**src/rtl/la_uart_pkg.sv**
```systemverilog
// la_uart_pkg: shared types and constants for the uart_tx6 arbiter slice
// Contents: arbiter state encoding, requester ceiling, default stall timeout,
// and small index helpers used by the picker and the top level.
package la_uart_pkg;
   typedef enum logic {IDLE = 1'b0, XFER = 1'b1} state_t;
   localparam int LA_MAX_REQ     = 4;
   localparam int LA_DEF_TIMEOUT = 1024;
   function automatic int la_idx_w(input int n);
      return (n < 3) ? 1 : $clog2(n);
   endfunction
   // Distance of a lane from the slot just after the previous owner, so the
   // smallest distance among requesters is the round-robin winner.
   function automatic int la_dist(input int lane, input int last, input int n);
      return (lane - last - 1 + 2 * n) % n;
   endfunction
endpackage

```
**src/rtl/uart_tx_arbiter_if.sv**
```systemverilog
// uart_tx_arbiter_if: requester lanes plus uart_tx6 FIFO write port
// master: requesters and FIFO (drive req/din/din_valid/din_last/utx_buffer_full)
// slave : arbiter (drives din_ready/grant/data_tx/utx_buffer_write/busy/timeout_err)
interface uart_tx_arbiter_if #(
   parameter int NUM_REQ = 2
);
   logic [NUM_REQ-1:0]   req;
   logic [8*NUM_REQ-1:0] din;
   logic [NUM_REQ-1:0]   din_valid;
   logic [NUM_REQ-1:0]   din_last;
   logic [NUM_REQ-1:0]   din_ready;
   logic [NUM_REQ-1:0]   grant;
   logic [7:0]           data_tx;
   logic                 utx_buffer_write;
   logic                 utx_buffer_full;
   logic                 busy;
   logic                 timeout_err;
   modport master (
      output req, din, din_valid, din_last, utx_buffer_full,
      input  din_ready, grant, data_tx, utx_buffer_write, busy, timeout_err
   );
   modport slave (
      input  req, din, din_valid, din_last, utx_buffer_full,
      output din_ready, grant, data_tx, utx_buffer_write, busy, timeout_err
   );
endinterface

```
**src/rtl/uart_tx_arbiter_rr_pick.sv**
```systemverilog
// rr_pick: combinational round-robin picker
// req        : per-lane request vector
// last_grant : index of the previous owner; search starts just above it
// win_oh     : one-hot winner (zero when nothing requests)
// win_idx    : winner index (zero when nothing requests)
module rr_pick
   import la_uart_pkg::*;
#(
   parameter int NUM_REQ = 2,
   localparam int IW     = la_idx_w(NUM_REQ)
) (
   input  logic [NUM_REQ-1:0] req,
   input  logic [IW-1:0]      last_grant,
   output logic [NUM_REQ-1:0] win_oh,
   output logic [IW-1:0]      win_idx
);
   logic [IW:0] w_best;
   always_comb begin
      win_oh  = '0;
      win_idx = '0;
      w_best  = '1;
      for (int i = 0; i < NUM_REQ; i++) begin
         if (req[i] && (IW+1)'(la_dist(i, int'(last_grant), NUM_REQ)) < w_best) begin
            w_best     = (IW+1)'(la_dist(i, int'(last_grant), NUM_REQ));
            win_oh     = '0;
            win_oh[i]  = 1'b1;
            win_idx    = IW'(i);
         end
      end
   end
endmodule

```
**src/rtl/uart_tx_arbiter.sv**
```systemverilog
// uart_tx_arbiter: packet-level round-robin sharing of the uart_tx6 FIFO
// clk         : system clock
// btnCpuReset : asynchronous active-low reset
// bus         : requester lanes (req/din/din_valid/din_last/din_ready/grant)
//               and FIFO port (data_tx/utx_buffer_write/utx_buffer_full),
//               plus busy and the one-cycle timeout_err pulse
module uart_tx_arbiter
   import la_uart_pkg::*;
#(
   parameter int NUM_REQ = 2,
   parameter int TIMEOUT = LA_DEF_TIMEOUT
) (
   input logic              clk,
   input logic              btnCpuReset,
   uart_tx_arbiter_if.slave bus
);
   localparam int IW = la_idx_w(NUM_REQ);
   localparam int CW = $clog2(TIMEOUT);

   state_t             r_state, w_state_nx;
   logic [NUM_REQ-1:0] r_grant, w_grant_nx;
   logic [IW-1:0]      r_gidx, w_gidx_nx;
   logic [IW-1:0]      r_last, w_last_nx;
   logic [CW-1:0]      r_cnt, w_cnt_nx;
   logic               r_terr, w_terr_nx;
   logic [7:0]         r_data;
   logic               r_wr;

   logic [NUM_REQ-1:0] w_pick_oh;
   logic [IW-1:0]      w_pick_idx;
   logic [NUM_REQ-1:0] w_ready;
   logic [7:0]         w_byte;
   logic               w_hs, w_last_hs, w_abort, w_tick, w_to;

   rr_pick #(.NUM_REQ(NUM_REQ)) u_pick (
      .req        (bus.req),
      .last_grant (r_last),
      .win_oh     (w_pick_oh),
      .win_idx    (w_pick_idx)
   );

   // Ready is withheld the cycle after a write so buffer_full can catch up.
   assign w_ready   = (r_state == XFER && !bus.utx_buffer_full && !r_wr) ? r_grant : '0;
   assign w_hs      = |(w_ready & bus.din_valid);
   assign w_last_hs = w_hs && |(r_grant & bus.din_last);
   assign w_abort   = r_state == XFER && !(|(r_grant & bus.req));
   // Only cycles where the owner could have sent but did not count as stall.
   assign w_tick    = |(w_ready & ~bus.din_valid);
   assign w_to      = w_tick && r_cnt == CW'(TIMEOUT - 1);

   always_comb begin
      w_byte = '0;
      for (int i = 0; i < NUM_REQ; i++)
         w_byte = w_byte | (bus.din[8*i +: 8] & {8{r_grant[i]}});
   end

   always_comb begin
      w_state_nx = r_state;
      w_grant_nx = r_grant;
      w_gidx_nx  = r_gidx;
      w_last_nx  = r_last;
      w_cnt_nx   = r_cnt;
      w_terr_nx  = 1'b0;
      if (r_state == IDLE) begin
         if (|bus.req) begin
            w_state_nx = XFER;
            w_grant_nx = w_pick_oh;
            w_gidx_nx  = w_pick_idx;
            w_cnt_nx   = '0;
         end
      end else if (w_last_hs || w_abort || w_to) begin
         w_state_nx = IDLE;
         w_grant_nx = '0;
         w_last_nx  = r_gidx;
         w_cnt_nx   = '0;
         // A last-byte handshake never coincides with a stall tick, so only
         // the abort has to mask the error pulse.
         w_terr_nx  = w_to && !w_abort;
      end else if (w_hs) begin
         w_cnt_nx   = '0;
      end else if (w_tick) begin
         w_cnt_nx   = r_cnt + 1'b1;
      end
   end

   always_ff @(posedge clk or negedge btnCpuReset) begin
      if (!btnCpuReset) begin
         r_state <= IDLE;
         r_grant <= '0;
         r_gidx  <= '0;
         r_last  <= IW'(NUM_REQ - 1);
         r_cnt   <= '0;
         r_terr  <= 1'b0;
         r_data  <= 8'h00;
         r_wr    <= 1'b0;
      end else begin
         r_state <= w_state_nx;
         r_grant <= w_grant_nx;
         r_gidx  <= w_gidx_nx;
         r_last  <= w_last_nx;
         r_cnt   <= w_cnt_nx;
         r_terr  <= w_terr_nx;
         r_wr    <= w_hs;
         if (w_hs) r_data <= w_byte;
      end
   end

   assign bus.din_ready        = w_ready;
   assign bus.grant            = r_grant;
   assign bus.data_tx          = r_data;
   assign bus.utx_buffer_write = r_wr;
   assign bus.busy             = |r_grant;
   assign bus.timeout_err      = r_terr;
endmodule

```
**src/flat_wrapper.sv**
```systemverilog
// flat-port wrapper written by rule: the top's interface ports become plain ports
module uart_tx_arbiter_flat import la_uart_pkg::*;
#(
   parameter int NUM_REQ = 2,
   parameter int TIMEOUT = LA_DEF_TIMEOUT
)
  (clk, btnCpuReset, bus_req, bus_din, bus_din_valid, bus_din_last, bus_utx_buffer_full, bus_din_ready, bus_grant, bus_data_tx, bus_utx_buffer_write, bus_busy, bus_timeout_err);
  uart_tx_arbiter_if #(.NUM_REQ(NUM_REQ)) bus_i ();
  input logic clk;
  input logic btnCpuReset;
  input wire logic [$bits(bus_i.req)-1:0] bus_req;
  input wire logic [$bits(bus_i.din)-1:0] bus_din;
  input wire logic [$bits(bus_i.din_valid)-1:0] bus_din_valid;
  input wire logic [$bits(bus_i.din_last)-1:0] bus_din_last;
  input wire logic [$bits(bus_i.utx_buffer_full)-1:0] bus_utx_buffer_full;
  output wire logic [$bits(bus_i.din_ready)-1:0] bus_din_ready;
  output wire logic [$bits(bus_i.grant)-1:0] bus_grant;
  output wire logic [$bits(bus_i.data_tx)-1:0] bus_data_tx;
  output wire logic [$bits(bus_i.utx_buffer_write)-1:0] bus_utx_buffer_write;
  output wire logic [$bits(bus_i.busy)-1:0] bus_busy;
  output wire logic [$bits(bus_i.timeout_err)-1:0] bus_timeout_err;
  assign bus_i.req = bus_req;
  assign bus_i.din = bus_din;
  assign bus_i.din_valid = bus_din_valid;
  assign bus_i.din_last = bus_din_last;
  assign bus_i.utx_buffer_full = bus_utx_buffer_full;
  assign bus_din_ready = bus_i.din_ready;
  assign bus_grant = bus_i.grant;
  assign bus_data_tx = bus_i.data_tx;
  assign bus_utx_buffer_write = bus_i.utx_buffer_write;
  assign bus_busy = bus_i.busy;
  assign bus_timeout_err = bus_i.timeout_err;
  uart_tx_arbiter #(.NUM_REQ(NUM_REQ), .TIMEOUT(TIMEOUT)) u_core (.clk(clk), .btnCpuReset(btnCpuReset), .bus(bus_i));
endmodule
```
**config.mk**
```make
export PLATFORM = ihp-sg13g2
export DESIGN_NAME = uart_tx_arbiter_flat
export DESIGN_NICKNAME = d
export VERILOG_FILES = /design/src/rtl/la_uart_pkg.sv /design/src/rtl/uart_tx_arbiter_if.sv /design/src/rtl/uart_tx_arbiter_rr_pick.sv /design/src/rtl/uart_tx_arbiter.sv /design/src/flat_wrapper.sv
export SDC_FILE = /design/constraint.sdc
export NUM_CORES = 1
export LEC_CHECK = 0
export BUFFER_PORTS_ARGS = -buffer_cell sg13g2_buf_2
export CAP_MARGIN = 10
export CORE_MARGIN = 22
export CORE_UTILIZATION = 30
export CTS_CLUSTER_DIAMETER = 40
export DETAILED_ROUTE_END_ITERATION = 16
export PLACE_DENSITY = 0.6
export SYNTH_ARGS = -nofsm -noshare
export SYNTH_HDL_FRONTEND = slang
export SYNTH_SLANG_ARGS = --single-unit
```
**constraint.sdc**
```tcl
create_clock -name clk -period 3.6 [get_ports clk]
set_clock_uncertainty 0.05 [all_clocks]
set_input_delay 0 -clock clk [delete_from_list [all_inputs] [get_ports clk]]
set_output_delay 0 -clock clk [all_outputs]
set_load 0.02 [all_outputs]
```
**ihp-sg13g2_excerpts/config.mk**
```make
# Excerpt of ihp-sg13g2/config.mk
# The design's config.mk overrides what is set with ?=.
export DONT_USE_CELLS += \
sg13g2_lgcp_1 \
sg13g2_sighold \
sg13g2_slgcp_1 \
sg13g2_dfrbp_2
export MIN_ROUTING_LAYER    ?= Metal2
export MAX_ROUTING_LAYER    ?= Metal5
```
**ihp-sg13g2_excerpts/tech.lef**
```lef
# Excerpt of ihp-sg13g2/lef/sg13g2_tech.lef
LAYER Metal1
  TYPE ROUTING ;
  DIRECTION HORIZONTAL ;
  PITCH 0.42 ;
  WIDTH 0.16 ;
END Metal1
LAYER Metal2
  TYPE ROUTING ;
  DIRECTION VERTICAL ;
  PITCH 0.48 ;
  WIDTH 0.20 ;
END Metal2
LAYER Metal3
  TYPE ROUTING ;
  DIRECTION HORIZONTAL ;
  PITCH 0.42 ;
  WIDTH 0.20 ;
END Metal3
LAYER Metal4
  TYPE ROUTING ;
  DIRECTION VERTICAL ;
  PITCH 0.48 ;
  WIDTH 0.20 ;
END Metal4
LAYER Metal5
  TYPE ROUTING ;
  DIRECTION HORIZONTAL ;
  PITCH 0.42 ;
  WIDTH 0.20 ;
END Metal5
# Excerpt of ihp-sg13g2/lef/sg13g2_stdcell.lef
SITE CoreSite
  CLASS CORE ;
  SIZE 0.48 BY 3.78 ;
END CoreSite
```
**ihp-sg13g2_excerpts/setRC.tcl**
```tcl
# Excerpt of ihp-sg13g2/setRC.tcl
# kohm/um and pF/um, for estimates until the routed wires are extracted.
set_layer_rc -layer Metal2 -resistance 2.53519E-03 -capacitance 1.69121E-04
set_layer_rc -layer Metal3 -resistance 1.54329E-03 -capacitance 1.82832E-04
set_layer_rc -layer Metal4 -resistance 6.31424E-04 -capacitance 1.66454E-04
set_layer_rc -layer Metal5 -resistance 6.84051E-04 -capacitance 8.57431E-05
set_wire_rc -signal -resistance 2.07259E-03 -capacitance 1.73072E-04
set_wire_rc -clock -resistance 2.48603E-03 -capacitance 1.44812E-04
```
**ihp-sg13g2_excerpts/cells.lib**
```liberty
/* An excerpt, not the whole library; the values are those that the flow read. Cells: for some kinds
   of gate, the type with the most instances after synthesis of run 1. Some cells of the worst setup
   path after synthesis of run 1 are included. Some of that path's arcs have their delay table, with
   only the index points near the path's slews and loads. Where several tables fit an arc's edges,
   the slowest sets its delay; tables that set no delay on this path are left out. Everything else
   is left out. */
/* ihp-sg13g2/lib/sg13g2_stdcell_typ_1p20V_25C.lib */
library (sg13g2_stdcell_typ_1p20V_25C) {
  delay_model : table_lookup;
  capacitive_load_unit (1,pf);
  leakage_power_unit : "1pW";
  time_unit : "1ns";
  voltage_unit : "1V";
  nom_temperature : 25;
  nom_voltage : 1.2;
  operating_conditions (sg13g2_stdcell_typ_1p20V_25C) {
    process : 1;
    temperature : 25;
    voltage : 1.2;
  }
  lu_table_template (TIMING_DELAY_7x7ds1) {
    variable_1 : input_net_transition;
    variable_2 : total_output_net_capacitance;
  }
  cell (sg13g2_a21o_1) {
    area : 12.7008;
    pin (X) {
      direction : "output";
      function : "((A1*A2)+B1)";
      timing () {
        related_pin : "A2";
        timing_sense : positive_unate;
        timing_type : combinational;
        when : "!B1";
        cell_rise (TIMING_DELAY_7x7ds1) {
          index_1 ("0.0186, 0.0966");
          index_2 ("0.001, 0.0234");
          values ( \
            "0.0846909, 0.155278", \
            "0.117911, 0.188922" \
          );
        }
      }
    }
    pin (A1) {
      direction : "input";
      capacitance : 0.00271758;
    }
    pin (A2) {
      direction : "input";
      capacitance : 0.00280734;
    }
    pin (B1) {
      direction : "input";
      capacitance : 0.00263163;
    }
  }
  cell (sg13g2_a22oi_1) {
    area : 10.8486;
    cell_leakage_power : 138.865;
    pin (Y) {
      direction : "output";
      function : "!((A1*A2)+(B1*B2))";
      timing () {
        related_pin : "A1";
        timing_sense : negative_unate;
        timing_type : combinational;
        when : "(A2 * B1)";
        cell_fall (TIMING_DELAY_7x7ds1) {
          index_1 ("0.0186, 0.0966");
          index_2 ("0.001, 0.0234");
          values ( \
            "0.0444888, 0.13967", \
            "0.0760862, 0.181709" \
          );
        }
      }
    }
    pin (A1) {
      direction : "input";
      capacitance : 0.00310361;
    }
    pin (A2) {
      direction : "input";
      capacitance : 0.00309569;
    }
    pin (B1) {
      direction : "input";
      capacitance : 0.00303787;
    }
    pin (B2) {
      direction : "input";
      capacitance : 0.00301539;
    }
  }
  cell (sg13g2_buf_4) {
    area : 14.5152;
    pin (X) {
      direction : "output";
      function : "A";
      timing () {
        related_pin : "A";
        timing_sense : positive_unate;
        timing_type : combinational;
        cell_rise (TIMING_DELAY_7x7ds1) {
          index_1 ("0.0186, 0.0966, 0.174");
          index_2 ("0.001, 0.0936, 0.156");
          values ( \
            "0.0708627, 0.146472, 0.190494", \
            "0.112562, 0.189354, 0.233147", \
            "0.142069, 0.221334, 0.264958" \
          );
        }
      }
    }
    pin (A) {
      direction : "input";
      capacitance : 0.00370215;
    }
  }
  cell (sg13g2_buf_8) {
    area : 23.5872;
    pin (X) {
      direction : "output";
      function : "A";
      timing () {
        related_pin : "A";
        timing_sense : positive_unate;
        timing_type : combinational;
        cell_fall (TIMING_DELAY_7x7ds1) {
          index_1 ("0.0186, 0.0966");
          index_2 ("0.001, 0.1872");
          values ( \
            "0.0630408, 0.128584", \
            "0.100198, 0.166951" \
          );
        }
      }
    }
    pin (A) {
      direction : "input";
      capacitance : 0.00856578;
    }
  }
  cell (sg13g2_dfrbpq_1) {
    area : 48.9888;
    cell_leakage_power : 510.516;
    pin (Q) {
      direction : "output";
      function : "IQ";
      timing () {
        related_pin : "CLK";
        timing_sense : non_unate;
        timing_type : rising_edge;
        cell_rise (TIMING_DELAY_7x7ds1) {
          index_1 ("0.0186, 0.0966");
          index_2 ("0.0234, 0.039");
          values ( \
            "0.221556, 0.264872", \
            "0.259702, 0.303134" \
          );
        }
      }
    }
    pin (CLK) {
      direction : "input";
      capacitance : 0.00276968;
    }
    pin (D) {
      direction : "input";
      capacitance : 0.00141962;
    }
    pin (RESET_B) {
      direction : "input";
      capacitance : 0.00508666;
    }
    ff (IQ,IQN) {
      clear : "RESET_B'";
      clocked_on : "CLK";
      next_state : "D";
    }
  }
  cell (sg13g2_nand2_1) {
    area : 7.2576;
    cell_leakage_power : 81.2456;
    pin (Y) {
      direction : "output";
      function : "!(A*B)";
    }
    pin (A) {
      direction : "input";
      capacitance : 0.00288593;
    }
    pin (B) {
      direction : "input";
      capacitance : 0.00297812;
    }
  }
  cell (sg13g2_nand2b_1) {
    area : 9.072;
    pin (Y) {
      direction : "output";
      function : "!(!A_N*B)";
      timing () {
        related_pin : "A_N";
        timing_sense : positive_unate;
        timing_type : combinational;
        cell_fall (TIMING_DELAY_7x7ds1) {
          index_1 ("0.0966, 0.174, 0.3294");
          index_2 ("0.001, 0.0234, 0.039");
          values ( \
            "0.0948581, 0.191487, 0.25572", \
            "0.11484, 0.211766, 0.276001", \
            "0.142651, 0.240671, 0.305152" \
          );
        }
      }
    }
    pin (A_N) {
      direction : "input";
      capacitance : 0.00224218;
    }
    pin (B) {
      direction : "input";
      capacitance : 0.00302537;
    }
  }
  cell (sg13g2_nor2_1) {
    area : 7.2576;
    cell_leakage_power : 82.9235;
    pin (Y) {
      direction : "output";
      function : "!(A+B)";
    }
    pin (A) {
      direction : "input";
      capacitance : 0.00304068;
    }
    pin (B) {
      direction : "input";
      capacitance : 0.00291906;
    }
  }
  cell (sg13g2_o21ai_1) {
    area : 9.072;
    cell_leakage_power : 126.64;
    pin (Y) {
      direction : "output";
      function : "!((A1+A2)*B1)";
      timing () {
        related_pin : "A2";
        timing_sense : negative_unate;
        timing_type : combinational;
        cell_rise (TIMING_DELAY_7x7ds1) {
          index_1 ("0.0186, 0.0966");
          index_2 ("0.001, 0.0234, 0.039");
          values ( \
            "0.0584838, 0.216364, 0.323736", \
            "0.0878974, 0.251992, 0.359716" \
          );
        }
      }
    }
    pin (A1) {
      direction : "input";
      capacitance : 0.00337155;
    }
    pin (A2) {
      direction : "input";
      capacitance : 0.0033406;
    }
    pin (B1) {
      direction : "input";
      capacitance : 0.00320963;
    }
  }
}
```
Use of the excerpt's cells after synthesis of run 1.
Cells by type: dfrbpq_1 (count 25, area 1224.7 sq um); o21ai_1 (count 17, area 154.2 sq um); nand2_1 (count 16, area 116.1 sq um); nor2_1 (count 12, area 87.1 sq um); a22oi_1 (count 11, area 119.3 sq um); nand2b_1 (count 6, area 54.4 sq um); a21o_1 (count 3, area 38.1 sq um); buf_8 (count 2, area 47.2 sq um); buf_4 (count 1, area 14.5 sq um); other types (21) (count 58, area 586.1 sq um); total (count 151, area 2441.8 sq um).

Slew, load and delay along the worst setup path after synthesis of run 1. No wires, ideal clock.

Kind: reg2reg. Launch clock arrival: 0.0000 ns.

Arcs: dfrbpq_1 (pins CLK -> Q, edge in and out rise -> rise, slew at the input 0.0000 ns, load capacitance 0.0287 pF, arc delay 0.2272 ns, output arrival 0.2272 ns); buf_8 (pins A -> X, edge in and out rise -> rise, slew at the input 0.1244 ns, load capacitance 0.0238 pF, arc delay 0.1116 ns, output arrival 0.3388 ns); a22oi_1 (pins A1 -> Y, edge in and out rise -> fall, slew at the input 0.0302 ns, load capacitance 0.0134 pF, arc delay 0.1029 ns, output arrival 0.4417 ns); nand2b_1 (pins A_N -> Y, edge in and out fall -> fall, slew at the input 0.1229 ns, load capacitance 0.0084 pF, arc delay 0.1337 ns, output arrival 0.5754 ns); buf_8 (pins A -> X, edge in and out fall -> fall, slew at the input 0.0666 ns, load capacitance 0.0290 pF, arc delay 0.0958 ns, output arrival 0.6713 ns); o21ai_1 (pins A2 -> Y, edge in and out fall -> rise, slew at the input 0.0279 ns, load capacitance 0.0039 pF, arc delay 0.0822 ns, output arrival 0.7535 ns); buf_4 (pins A -> X, edge in and out rise -> rise, slew at the input 0.0778 ns, load capacitance 0.0335 pF, arc delay 0.1294 ns, output arrival 0.8829 ns); a21o_1 (pins B1 -> X, edge in and out rise -> rise, slew at the input 0.0518 ns, load capacitance 0.0028 pF, arc delay 0.0729 ns, output arrival 0.9558 ns); a21o_1 (pins A2 -> X, edge in and out rise -> rise, slew at the input 0.0284 ns, load capacitance 0.0014 pF, arc delay 0.0901 ns, output arrival 1.0460 ns).

Arrival time: 1.0460 ns. Data required time: 3.4332 ns. Setup slack: 2.3873 ns.

==> results of run 1 <==
critical path: stages (launching register included):
cell and delay [ns]:
sg13g2_dfrbpq_1 0.19, sg13g2_buf_1 0.15, sg13g2_a22oi_1 0.16, sg13g2_nand2b_1 0.17
sg13g2_o21ai_1 0.16, sg13g2_buf_1 0.20, sg13g2_a21o_1 0.11, sg13g2_a21o_1 0.10
worst paths after layout:
check,startpoint,end,slack (ns)
worst min-delay path,bus_din[15],u_core.bus.data_tx[7]$_DFFE_PN0P_,0.01
worst max-delay path,u_core.bus.grant[0]$_DFFE_PN0P_,u_core.r_cnt[9]$_DFFE_PN0P_,2.19
max in group asynchronous,btnCpuReset,u_core.r_cnt[3]$_DFFE_PN0P_,2.65
worst max register to register,u_core.bus.grant[0]$_DFFE_PN0P_,u_core.r_cnt[9]$_DFFE_PN0P_,2.19
min in group asynchronous,btnCpuReset,u_core.bus.data_tx[3]$_DFFE_PN0P_,0.35
worst min register to register,u_core.r_cnt[7]$_DFFE_PN0P_,u_core.r_cnt[7]$_DFFE_PN0P_,0.26
state kept, by name (all words and copies together), names as in the netlist:
signal,count
u_core.bus.grant,2
u_core.bus.timeout_err,1
u_core.r_gidx,1
u_core.r_cnt,10
u_core.bus.data_tx,8
u_core.r_state,1
u_core.r_last,1
u_core.bus.utx_buffer_write,1
kinds of logic (layout without fill, tap and decap cells):
group,count (synthesis),after routing
buffers and inverters,13,82
muxes,1,1
DFF,25,25
AOI/OAI and AO/OA,43,43
and+or+nand+nor,69,69
report_power, final:
group          total [mW]  internal [mW]  switching, mW
Clock               0.115         0.0539         0.0608
Sequential          0.509          0.480         0.0297
Combinational       0.344          0.156          0.188
Total               0.969          0.689          0.279
per-stage QoR:
step                      hold WS, ns  utilization, %  cells  setup slack [ns]
after floorplan                0.0470               -    151              2.39
after global placement          0.177            35.8    196              2.22
after detailed placement        0.172            35.8    196              2.22
after CTS                     0.00651            40.3    220              2.20
after global routing           0.0182            40.3    220              2.07
final                          0.0104            40.3    220              2.19
cells in the mapped netlist (all sizes together), types with 3 or more instances:
cell type | count | area (µm²)
dfrbpq | 25 | 1220
o21ai | 17 | 154
nand2 | 16 | 116
nor2 | 12 | 87.1
a21oi | 11 | 99.8
a22oi | 11 | 119
nor3 | 9 | 88.9
buf | 7 | 94.3
inv | 6 | 34.5
nand2b | 6 | 54.4
nand3 | 6 | 54.4
and2 | 5 | 47.2
a21o | 3 | 38.1
and4 | 3 | 49.0
nand3b | 3 | 38.1
repair_timing:
item | in CTS | in global routing
hold buffers | 16 | 0
setup buffers | 0 | 0
setup endpoints to repair | 0 | 0
endpoints found under the hold margin | 13 | 0
cells in the final DEF (no fill, tap or decap):
master	synthesis	final
sg13g2_nor4_1	1	1
sg13g2_a21o_1	3	3
sg13g2_nand3b_1	3	3
sg13g2_nor2b_1	1	1
sg13g2_nor2_1	12	12
sg13g2_or2_1	1	1
sg13g2_a22oi_1	11	11
sg13g2_and4_2	3	3
sg13g2_buf_2	2	39
sg13g2_inv_2	1	1
sg13g2_o21ai_1	17	17
sg13g2_and3_1	2	2
sg13g2_inv_1	5	8
sg13g2_buf_1	2	13
sg13g2_a21oi_1	11	11
sg13g2_nand2b_1	6	6
sg13g2_a221oi_1	1	1
sg13g2_nor3_2	1	1
sg13g2_and2_2	1	1
sg13g2_nand4_1	2	2
sg13g2_buf_4	1	5
sg13g2_nand2_1	16	16
sg13g2_or2_2	1	1
sg13g2_nand3_1	6	6
sg13g2_dlygate4sd3_1	0	16
sg13g2_dfrbpq_1	25	25
sg13g2_and2_1	4	4
sg13g2_mux2_1	1	1
sg13g2_nor4_2	1	1
sg13g2_nor3_1	8	8
per-layer routing:
layer	vias up	routed length, µm	global-route usage (%)
Metal5	-	0	0
Metal4	0	55	0
Metal3	10	2650	7.50
Metal2	576	2710	10.1
Metal1	698	-	-
cell type report:
type / count / area (µm²) / area share (%)
flip-flops and latches: 25 / 1220 / 38.9
multi-input cells: 113 / 1090 / 34.6
repair buffers: 68 / 709 / 22.5
clock buffers: 5 / 72.6 / 2.31
inverters: 6 / 34.5 / 1.10
clock inverters: 3 / 16.3 / 0.519
==> metrics.json, run 1 <==
{
  "status": {
    "outcome": "completed"
  },
  "global_routing": {
    "grt_antenna_before_repair": 0,
    "grtUsageTotal_pct": 4.33,
    "global_route_wire_length_before_repair_um": 8480,
    "maximum_number_of_pins_on_one_net_before_global_route_repair": 9,
    "grt_overflow_total": 0,
    "grt_pass1_vias": 1367
  },
  "yosys": {
    "synth-compound-area-share_pct": 17.4,
    "syn_area_um2": 2440,
    "yosysSeqAreaShare_pct": 50.2,
    "netlist-cell-type-count": 30,
    "combinational_family_with_the_most_area_after_synthesis": "simple AND/OR/NAND/NOR gates",
    "muxShareOfSynthArea_pct": 0.743,
    "postSynthCellCount": 151,
    "synth-main-ff-cell": "sg13g2_dfrbpq_1",
    "xor_and_xnor_area_share_after_synthesis_pct": 0,
    "syn-num-nets": 176,
    "ys_seq_elements": 25,
    "post_synthesis_share_of_cell_area_spent_on_and_or_nand_and_nor_gates_pct": 26.4,
    "synthesis.area_per_instance_um2": 16.2,
    "synth_warnings": 1
  },
  "placed_design": {
    "gp_routability_congestion": 0.576,
    "numPortBuffers": 39,
    "hpwl_um": 4240,
    "placement.cell_area_um2": 2800
  },
  "hold_path": {
    "hold_path.class": "input pin to register",
    "min_delay_path_depth": 3
  },
  "detailed_routing": {
    "postRouteWirelength_um": 5420,
    "post-route-drc-count": 0,
    "drt_pass1_iterations": 4,
    "detail-route-antenna-nets": 0,
    "routedWlPerCell_um": 24.6,
    "num_vias": 1284,
    "detail_route.iter0.violations": 51,
    "routed_via_density": 5.84
  },
  "worst_setup_path": {
    "count_of_cells_along_the_worst_register_to_register_path": 7,
    "worst_setup_path_start_kind": "register",
    "cp.arrival_ns": 1.43,
    "worstPathMaxFanout": 8,
    "timing.critical_path.required_ns": 3.63,
    "worstSetupPathType": "register to register",
    "timing.critical_path.to_type": "register"
  },
  "clock_network": {
    "insertion_delay_ns": 0.20,
    "cts-root-buf": "sg13g2_buf_4",
    "clock-sinks": 25,
    "cts.repair.resized": 0,
    "clock_buffer_count_from_cts": 5,
    "tritoncts": "built",
    "clock_path_buffers": 2,
    "clk_pin_slew_worst_paths_ns": 0.05,
    "htreeDepth": 2
  },
  "floorplan": {
    "floorplan.tapcells": 0,
    "floorplan.io_pins": 40,
    "die-area_um2": 18000,
    "core_region_area_um2": 7800,
    "die_height_um": 134,
    "initial_core_utilization_pct": 31.3,
    "floorplan.die.width_um": 134,
    "rows": 23
  },
  "job": {
    "maximum_capacitance_violations": 0
  },
  "timing": {
    "drv_fanout": 0,
    "timing.slew.headroom_pct": 88.7,
    "timing.final.max_slew_violations": 0,
    "period_minus_slack_ns": 1.41,
    "tightest_slew_ns": 0.285,
    "grt_setup_unrepaired": "false",
    "min_period_over_period_pct": 39.1,
    "timing.final.setup_violations": 0,
    "setup_tns_ns": 0,
    "hold_viol_final": 0,
    "fmax_mhz": 711
  },
  "cells_and_area": {
    "finish.instance_area_um2": 3150,
    "layout-drive-gt1-share_pct": 23.6,
    "nets": 244,
    "layout.filler_cells": 495,
    "synthToLayoutAreaGrowth_pct": 28.8,
    "insertedDiodeCount": 0
  },
  "power": {
    "power_per_cell_area_nw_per_um2": 308,
    "p_leak_nw": 309,
    "vdd_ir_drop_max_mv": 3.60,
    "totalPowerFinal_uw": 969
  }
}
No activity file was read; power rests on OpenSTA's default activity.
==> inputs of run 2 (changes only) <==
==> constraint.sdc (replaced) <==
create_clock -name clk -period 1.48 [get_ports clk]
set_clock_uncertainty 0.05 [all_clocks]
set_input_delay 0 -clock clk [delete_from_list [all_inputs] [get_ports clk]]
set_output_delay 0 -clock clk [all_outputs]
set_load 0.02 [all_outputs]
==> metrics.json, run 2 (synthesized netlist as in run 1, its figures left out) <==
{
  "detailed_routing": {
    "routed_via_density": 5.78,
    "detail-route-antenna-nets": 0,
    "post-route-drc-count": 0,
    "detail_route.wirelength.metal2_um": 2840,
    "drt_pass1_iterations": 4,
    "dr_wl_metal4_um": 91,
    "num_vias": 1295,
    "routed-wl-metal3_um": 2580,
    "postRouteWirelength_um": 5510,
    "routedWlPerCell_um": 24.6,
    "detail_route.iter0.violations": 64
  },
  "hold_path": {
    "hold_path_startpoint": "bus_req[1]",
    "holdPathEnd": "u_core.bus.grant[0]$_DFFE_PN0P_",
    "hold_path.class": "input pin to register",
    "min_delay_path_depth": 3
  },
  "worst_setup_path": {
    "crit_slowest_cell": "sg13g2_dlygate4sd3_1",
    "critical_path.cell_chain": "buf_1 > buf_1 > a22oi_1 > dlygate4sd3_1 > a21oi_1",
    "critical_path.top_delay_family": "buffers and inverters",
    "worst_setup_path_start_kind": "register",
    "count_of_cells_along_the_worst_register_to_register_path": 5,
    "timing.rr.end": "u_core.bus.data_tx[3]$_DFFE_PN0P_",
    "crit_path_max_incr_delay_ns": 0.41,
    "path_buf_inv": 3,
    "critical_path.most_common_cell": "sg13g2_buf_1",
    "r2r_start": "u_core.bus.grant[1]$_DFFE_PN0P_",
    "worstSetupPathType": "register to register",
    "timing.critical_path.required_ns": 1.51,
    "worstPathMaxFanout": 8,
    "cp.arrival_ns": 1.37,
    "timing.critical_path.to_type": "register",
    "setup.reg_to_reg.worst_slack_ns": 0.13
  },
  "power": {
    "p_leak_nw": 304,
    "totalPowerFinal_mw": 2.38,
    "vdd_ir_drop_max_mv": 6.47,
    "power_per_cell_area_nw_per_um2": 746
  },
  "clock_network": {
    "clock_buffer_count_from_cts": 5,
    "clk_pin_slew_worst_paths_ns": 0.05,
    "cts-root-buf": "sg13g2_buf_4",
    "clock_path_buffers": 2,
    "cts.repair.resized": 0,
    "insertion_delay_ns": 0.19,
    "postCtsSetupRepairBufs": 0,
    "cts_hold_buf": 18,
    "htreeDepth": 2,
    "tritoncts": "built",
    "clock-sinks": 25
  },
  "cells_and_area": {
    "layout-drive-gt1-share_pct": 24.1,
    "nets": 248,
    "layout_commonest_cell": "sg13g2_buf_2",
    "insertedDiodeCount": 0,
    "regArea_um2": 1220,
    "layout.filler_cells": 501,
    "reg_with_most_ffs": "u_core.r_cnt",
    "final_cell_mix": "sg13g2_buf_2, sg13g2_dfrbpq_1, sg13g2_dlygate4sd3_1",
    "area_used_by_multi_input_combinational_logic_um2": 1090,
    "largest_register_ffs": 10,
    "synthToLayoutAreaGrowth_pct": 30.9
  },
  "timing": {
    "period_minus_slack_ns": 1.35,
    "timing.final.max_slew_violations": 0,
    "hold_viol_final": 0,
    "tightest_slew_ns": 0.323,
    "fmax_mhz": 742,
    "grt_setup_unrepaired": "false",
    "drv_fanout": 0,
    "timing.final.setup_violations": 0,
    "setup_tns_ns": 0,
    "min_period_over_period_pct": 91.1,
    "timing.slew.headroom_pct": 87.1
  },
  "global_routing": {
    "grt_overflow_total": 0,
    "maximum_number_of_pins_on_one_net_before_global_route_repair": 9,
    "top_usage_layer": "Metal2",
    "global_route.usage.metal3_pct": 7.46,
    "grtUsageTotal_pct": 4.31,
    "grt_pass1_vias": 1318,
    "grt_antenna_before_repair": 0,
    "global_route_wire_length_before_repair_um": 8520,
    "grt_util_metal2_pct": 10.1,
    "grt.metal4_usage_pct": 0.0265
  },
  "floorplan": {
    "floorplan.tapcells": 0,
    "die-area_um2": 18000,
    "rows": 23,
    "floorplan.die.width_um": 134,
    "core_region_area_um2": 7800,
    "initial_core_utilization_pct": 31.3,
    "floorplan.io_pins": 40,
    "die_height_um": 134
  },
  "placed_design": {
    "gp_routability_congestion": 0.569,
    "hpwl_um": 4190,
    "numPortBuffers": 39
  },
  "status": {
    "outcome": "completed"
  },
  "job": {
    "maximum_capacitance_violations": 0
  }
}
[run 2: cell types whose count changed in the layout (fill, tap and decap cells not counted)]
cell	change
sg13g2_buf_2	+2
sg13g2_dlygate4sd3_1	+2
[run 2: power by group]
part	internal (mW)	switching [mW]	total, mW
clock	0.131	0.151	0.282
sequential	1.17	0.0767	1.24
combinational	0.396	0.462	0.858
[run 2: cell type report]
cell class / count / share of cell area (%)
Inverter: 6 / 1.08
Clock buffer: 5 / 2.27
Clock inverter: 3 / 0.511
Timing Repair Buffer: 72 / 23.8
Multi-Input combinational cell: 113 / 34.1
Sequential cell: 25 / 38.3
[run 2: through the flow]
step | hold WS, ns | utilization (%) | setup WS [ns] | cell area, µm² | std cells
CTS | 0.0201 | 41.0 | 0.156 | 3200 | 224
finish | 0.0211 | 41.0 | 0.132 | 3200 | 224
global placement | 0.174 | 36.1 | 0.258 | 2810 | 198
detailed placement | 0.177 | 36.1 | 0.222 | 2810 | 198
global route | 0.0222 | 41.0 | 0.0463 | 3200 | 224
floorplan | 0.0470 | - | 0.267 | 2440 | 151
[run 2: worst min-delay path, cell delays in order]
cell and delay [ns]:
sg13g2_buf_2 0.07, sg13g2_and3_1 0.09, sg13g2_a21oi_1 0.04
[run 2: how the worst max path moves through the flow]
stage                                                    to  slack [ns]  depth (start not counted)                       startpoint
final                     u_core.bus.data_tx[3]$_DFFE_PN0P_        0.13                          5  u_core.bus.grant[1]$_DFFE_PN0P_
after floorplan                 u_core.r_cnt[9]$_DFFE_PN0P_        0.27                          8  u_core.bus.grant[1]$_DFFE_PN0P_
after detailed placement        u_core.r_cnt[5]$_DFFE_PN0P_        0.22                          6  u_core.bus.grant[1]$_DFFE_PN0P_
after global placement      u_core.bus.grant[0]$_DFFE_PN0P_        0.26                          6      u_core.r_cnt[0]$_DFFE_PN0P_
after global routing      u_core.bus.data_tx[3]$_DFFE_PN0P_        0.05                          5  u_core.bus.grant[1]$_DFFE_PN0P_
after CTS                 u_core.bus.data_tx[3]$_DFFE_PN0P_        0.16                          5  u_core.bus.grant[1]$_DFFE_PN0P_
[run 2: layer usage]
| layer | share of wire (%) | vias to the layer above |
|---|---|---|
| Metal2 | 51 | 569 |
| Metal4 | 1.7 | 2 |
| Metal1 | - | 702 |
| Metal5 | 0.018 | - |
| Metal3 | 47 | 22 |
==> inputs of run 3 (changes only) <==
--- a/config.mk
+++ b/config.mk
@@ -9,8 +9,10 @@
 export CAP_MARGIN = 10
 export CORE_MARGIN = 22
 export CORE_UTILIZATION = 30
+export CTS_BUF_LIST = sg13g2_buf_2 sg13g2_buf_4 sg13g2_buf_8
 export CTS_CLUSTER_DIAMETER = 40
 export DETAILED_ROUTE_END_ITERATION = 16
+export HOLD_SLACK_MARGIN = 0.06
 export PLACE_DENSITY = 0.6
 export SYNTH_ARGS = -nofsm -noshare
 export SYNTH_HDL_FRONTEND = slang
==> metrics.json, run 3 (synthesized netlist as in run 1, its figures left out) <==
{
  "clock_network": {
    "clock_buffer_count_from_cts": 5,
    "postCtsSetupRepairBufs": 0,
    "cts-root-buf": "sg13g2_buf_4",
    "htreeDepth": 2,
    "clk_pin_slew_worst_paths_ns": 0.05,
    "insertion_delay_ns": 0.19,
    "cts.repair.resized": 0,
    "tritoncts": "built",
    "clock-sinks": 25,
    "clock_path_buffers": 2
  },
  "worst_setup_path": {
    "r2r_start": "u_core.bus.grant[1]$_DFFE_PN0P_",
    "setup.reg_to_reg.worst_slack_ns": 0.13,
    "worstPathMaxFanout": 8,
    "crit_path_max_incr_delay_ns": 0.41,
    "worstSetupPathType": "register to register",
    "worst_setup_path_endpoint": "u_core.bus.data_tx[3]$_DFFE_PN0P_",
    "critical_path.cell_chain": "buf_1 > buf_1 > a22oi_1 > dlygate4sd3_1 > a21oi_1",
    "cp.arrival_ns": 1.37,
    "count_of_cells_along_the_worst_register_to_register_path": 5,
    "crit_slowest_cell": "sg13g2_dlygate4sd3_1",
    "critPathLaunch": "u_core.bus.grant[1]$_DFFE_PN0P_",
    "worst_setup_path_start_kind": "register",
    "critical_path.most_common_cell": "sg13g2_buf_1",
    "timing.critical_path.to_type": "register",
    "timing.critical_path.required_ns": 1.51,
    "timing.rr.end": "u_core.bus.data_tx[3]$_DFFE_PN0P_"
  },
  "floorplan": {
    "initial_core_utilization_pct": 31.3,
    "floorplan.tapcells": 0,
    "die_height_um": 134,
    "floorplan.io_pins": 40,
    "rows": 23,
    "core_region_area_um2": 7800,
    "die-area_um2": 18000,
    "floorplan.die.width_um": 134
  },
  "detailed_routing": {
    "dr_wl_metal4_um": 105,
    "post-route-drc-count": 0,
    "detail-route-antenna-nets": 0,
    "postRouteWirelength_um": 5500,
    "routed-wl-metal3_um": 2580,
    "detail_route.iter0.violations": 57,
    "routed_via_density": 5.82,
    "num_vias": 1309,
    "detail_route.wirelength.metal2_um": 2820,
    "drt_pass1_iterations": 4,
    "routedWlPerCell_um": 24.5
  },
  "cells_and_area": {
    "nets": 249,
    "postLayoutCoreUtil_pct": 41.2,
    "final_cell_mix": "sg13g2_buf_2, sg13g2_dfrbpq_1, sg13g2_dlygate4sd3_1",
    "layout_commonest_cell": "sg13g2_buf_2",
    "synthToLayoutAreaGrowth_pct": 31.6,
    "reg_with_most_ffs": "u_core.r_cnt",
    "layout.cells.non_filler": 225,
    "layout-drive-gt1-share_pct": 24.0,
    "largest_register_ffs": 10,
    "insertedDiodeCount": 0
  },
  "timing": {
    "hold_viol_final": 0,
    "final.hold.worst_slack_ns": 0.0664,
    "min_period_over_period_pct": 91.1,
    "fmax_mhz": 742,
    "grt_setup_unrepaired": "false",
    "timing.final.max_slew_violations": 0,
    "drv_fanout": 0,
    "period_minus_slack_ns": 1.35,
    "timing.final.setup_violations": 0,
    "tightest_slew_ns": 0.328,
    "setup_tns_ns": 0,
    "timing.slew.headroom_pct": 86.9
  },
  "global_routing": {
    "grtUsageTotal_pct": 4.31,
    "grt_pass1_vias": 1323,
    "global_route_wire_length_before_repair_um": 8520,
    "grt_overflow_total": 0,
    "grt_antenna_before_repair": 0,
    "maximum_number_of_pins_on_one_net_before_global_route_repair": 9
  },
  "placed_design": {
    "placedCellCount": 198,
    "numPortBuffers": 39,
    "gp_routability_congestion": 0.569,
    "hpwl_um": 4190
  },
  "hold_path": {
    "hold_path.class": "input pin to register"
  },
  "status": {
    "outcome": "completed"
  },
  "job": {
    "maximum_capacitance_violations": 0
  },
  "power": {
    "totalPowerFinal_mw": 2.38,
    "vdd_ir_drop_max_mv": 6.48,
    "power_per_cell_area_nw_per_um2": 742,
    "p_leak_nw": 303
  }
}
-- run 3: final cells by class --
cell class | instances | area (µm²)
inverter | 6 | 34.5
multi-input combinational | 113 | 1090
timing repair buffer | 73 | 777
fill | 499 | 4590
sequential | 25 | 1220
clock buffer | 5 | 72.6
clock inverter | 3 | 16.3
-- run 3: metrics by stage --
| step | cell area [µm²] | setup WS [ns] |
|---|---|---|
| 4_1_cts | 3210 | 0.156 |
| 3_3_place_gp | 2810 | 0.258 |
| 3_5_place_dp | 2810 | 0.222 |
| 6_report | 3210 | 0.132 |
| 2_1_floorplan | 2440 | 0.267 |
| 5_1_grt | 3210 | 0.0463 |
-- run 3: worst max-delay path: cells and delay by family, from the launching register on --
| family | cells | cell delay (ns) |
|---|---|---|
| DFF | 1 | 0.24 |
| buffers and inverters | 3 | 0.77 |
| AOI/OAI and AO/OA | 2 | 0.17 |
-- run 3: what timing repair did --
| item | CTS | global route |
|---|---|---|
| endpoints found under the hold margin | 17 | 0 |
| hold buffers | 19 | 0 |
| setup endpoints to repair | 0 | 0 |
-- run 3: worst min path at each step --
stage,depth (start not counted),slack (ns),to,startpoint
detailed placement,3,0.18,u_core.bus.data_tx[5]$_DFFE_PN0P_,bus_din[13]
global route,5,0.09,u_core.bus.grant[1]$_DFFE_PN0P_,bus_din_last[1]
floorplan,0,0.05,u_core.bus.data_tx[0]$_DFFE_PN0P_,btnCpuReset
finish,5,0.07,u_core.bus.grant[1]$_DFFE_PN0P_,bus_din_last[1]
global placement,3,0.17,u_core.bus.data_tx[5]$_DFFE_PN0P_,bus_din[13]
CTS,5,0.06,u_core.bus.grant[0]$_DFFE_PN0P_,bus_din_last[0]
-- run 3: metal layers --
metal | track usage [%] | up-vias | part of all wire, %
Metal5 | 0 | - | 0
Metal3 | 7.46 | 26 | 47
Metal4 | 0.0265 | 0 | 1.9
Metal1 | - | 705 | -
Metal2 | 10.1 | 578 | 51
-- run 3: power by group --
group	switching (mW)	internal, mW
clock network	0.151	0.131
registers	0.0769	1.17
logic	0.462	0.397
total	0.690	1.69
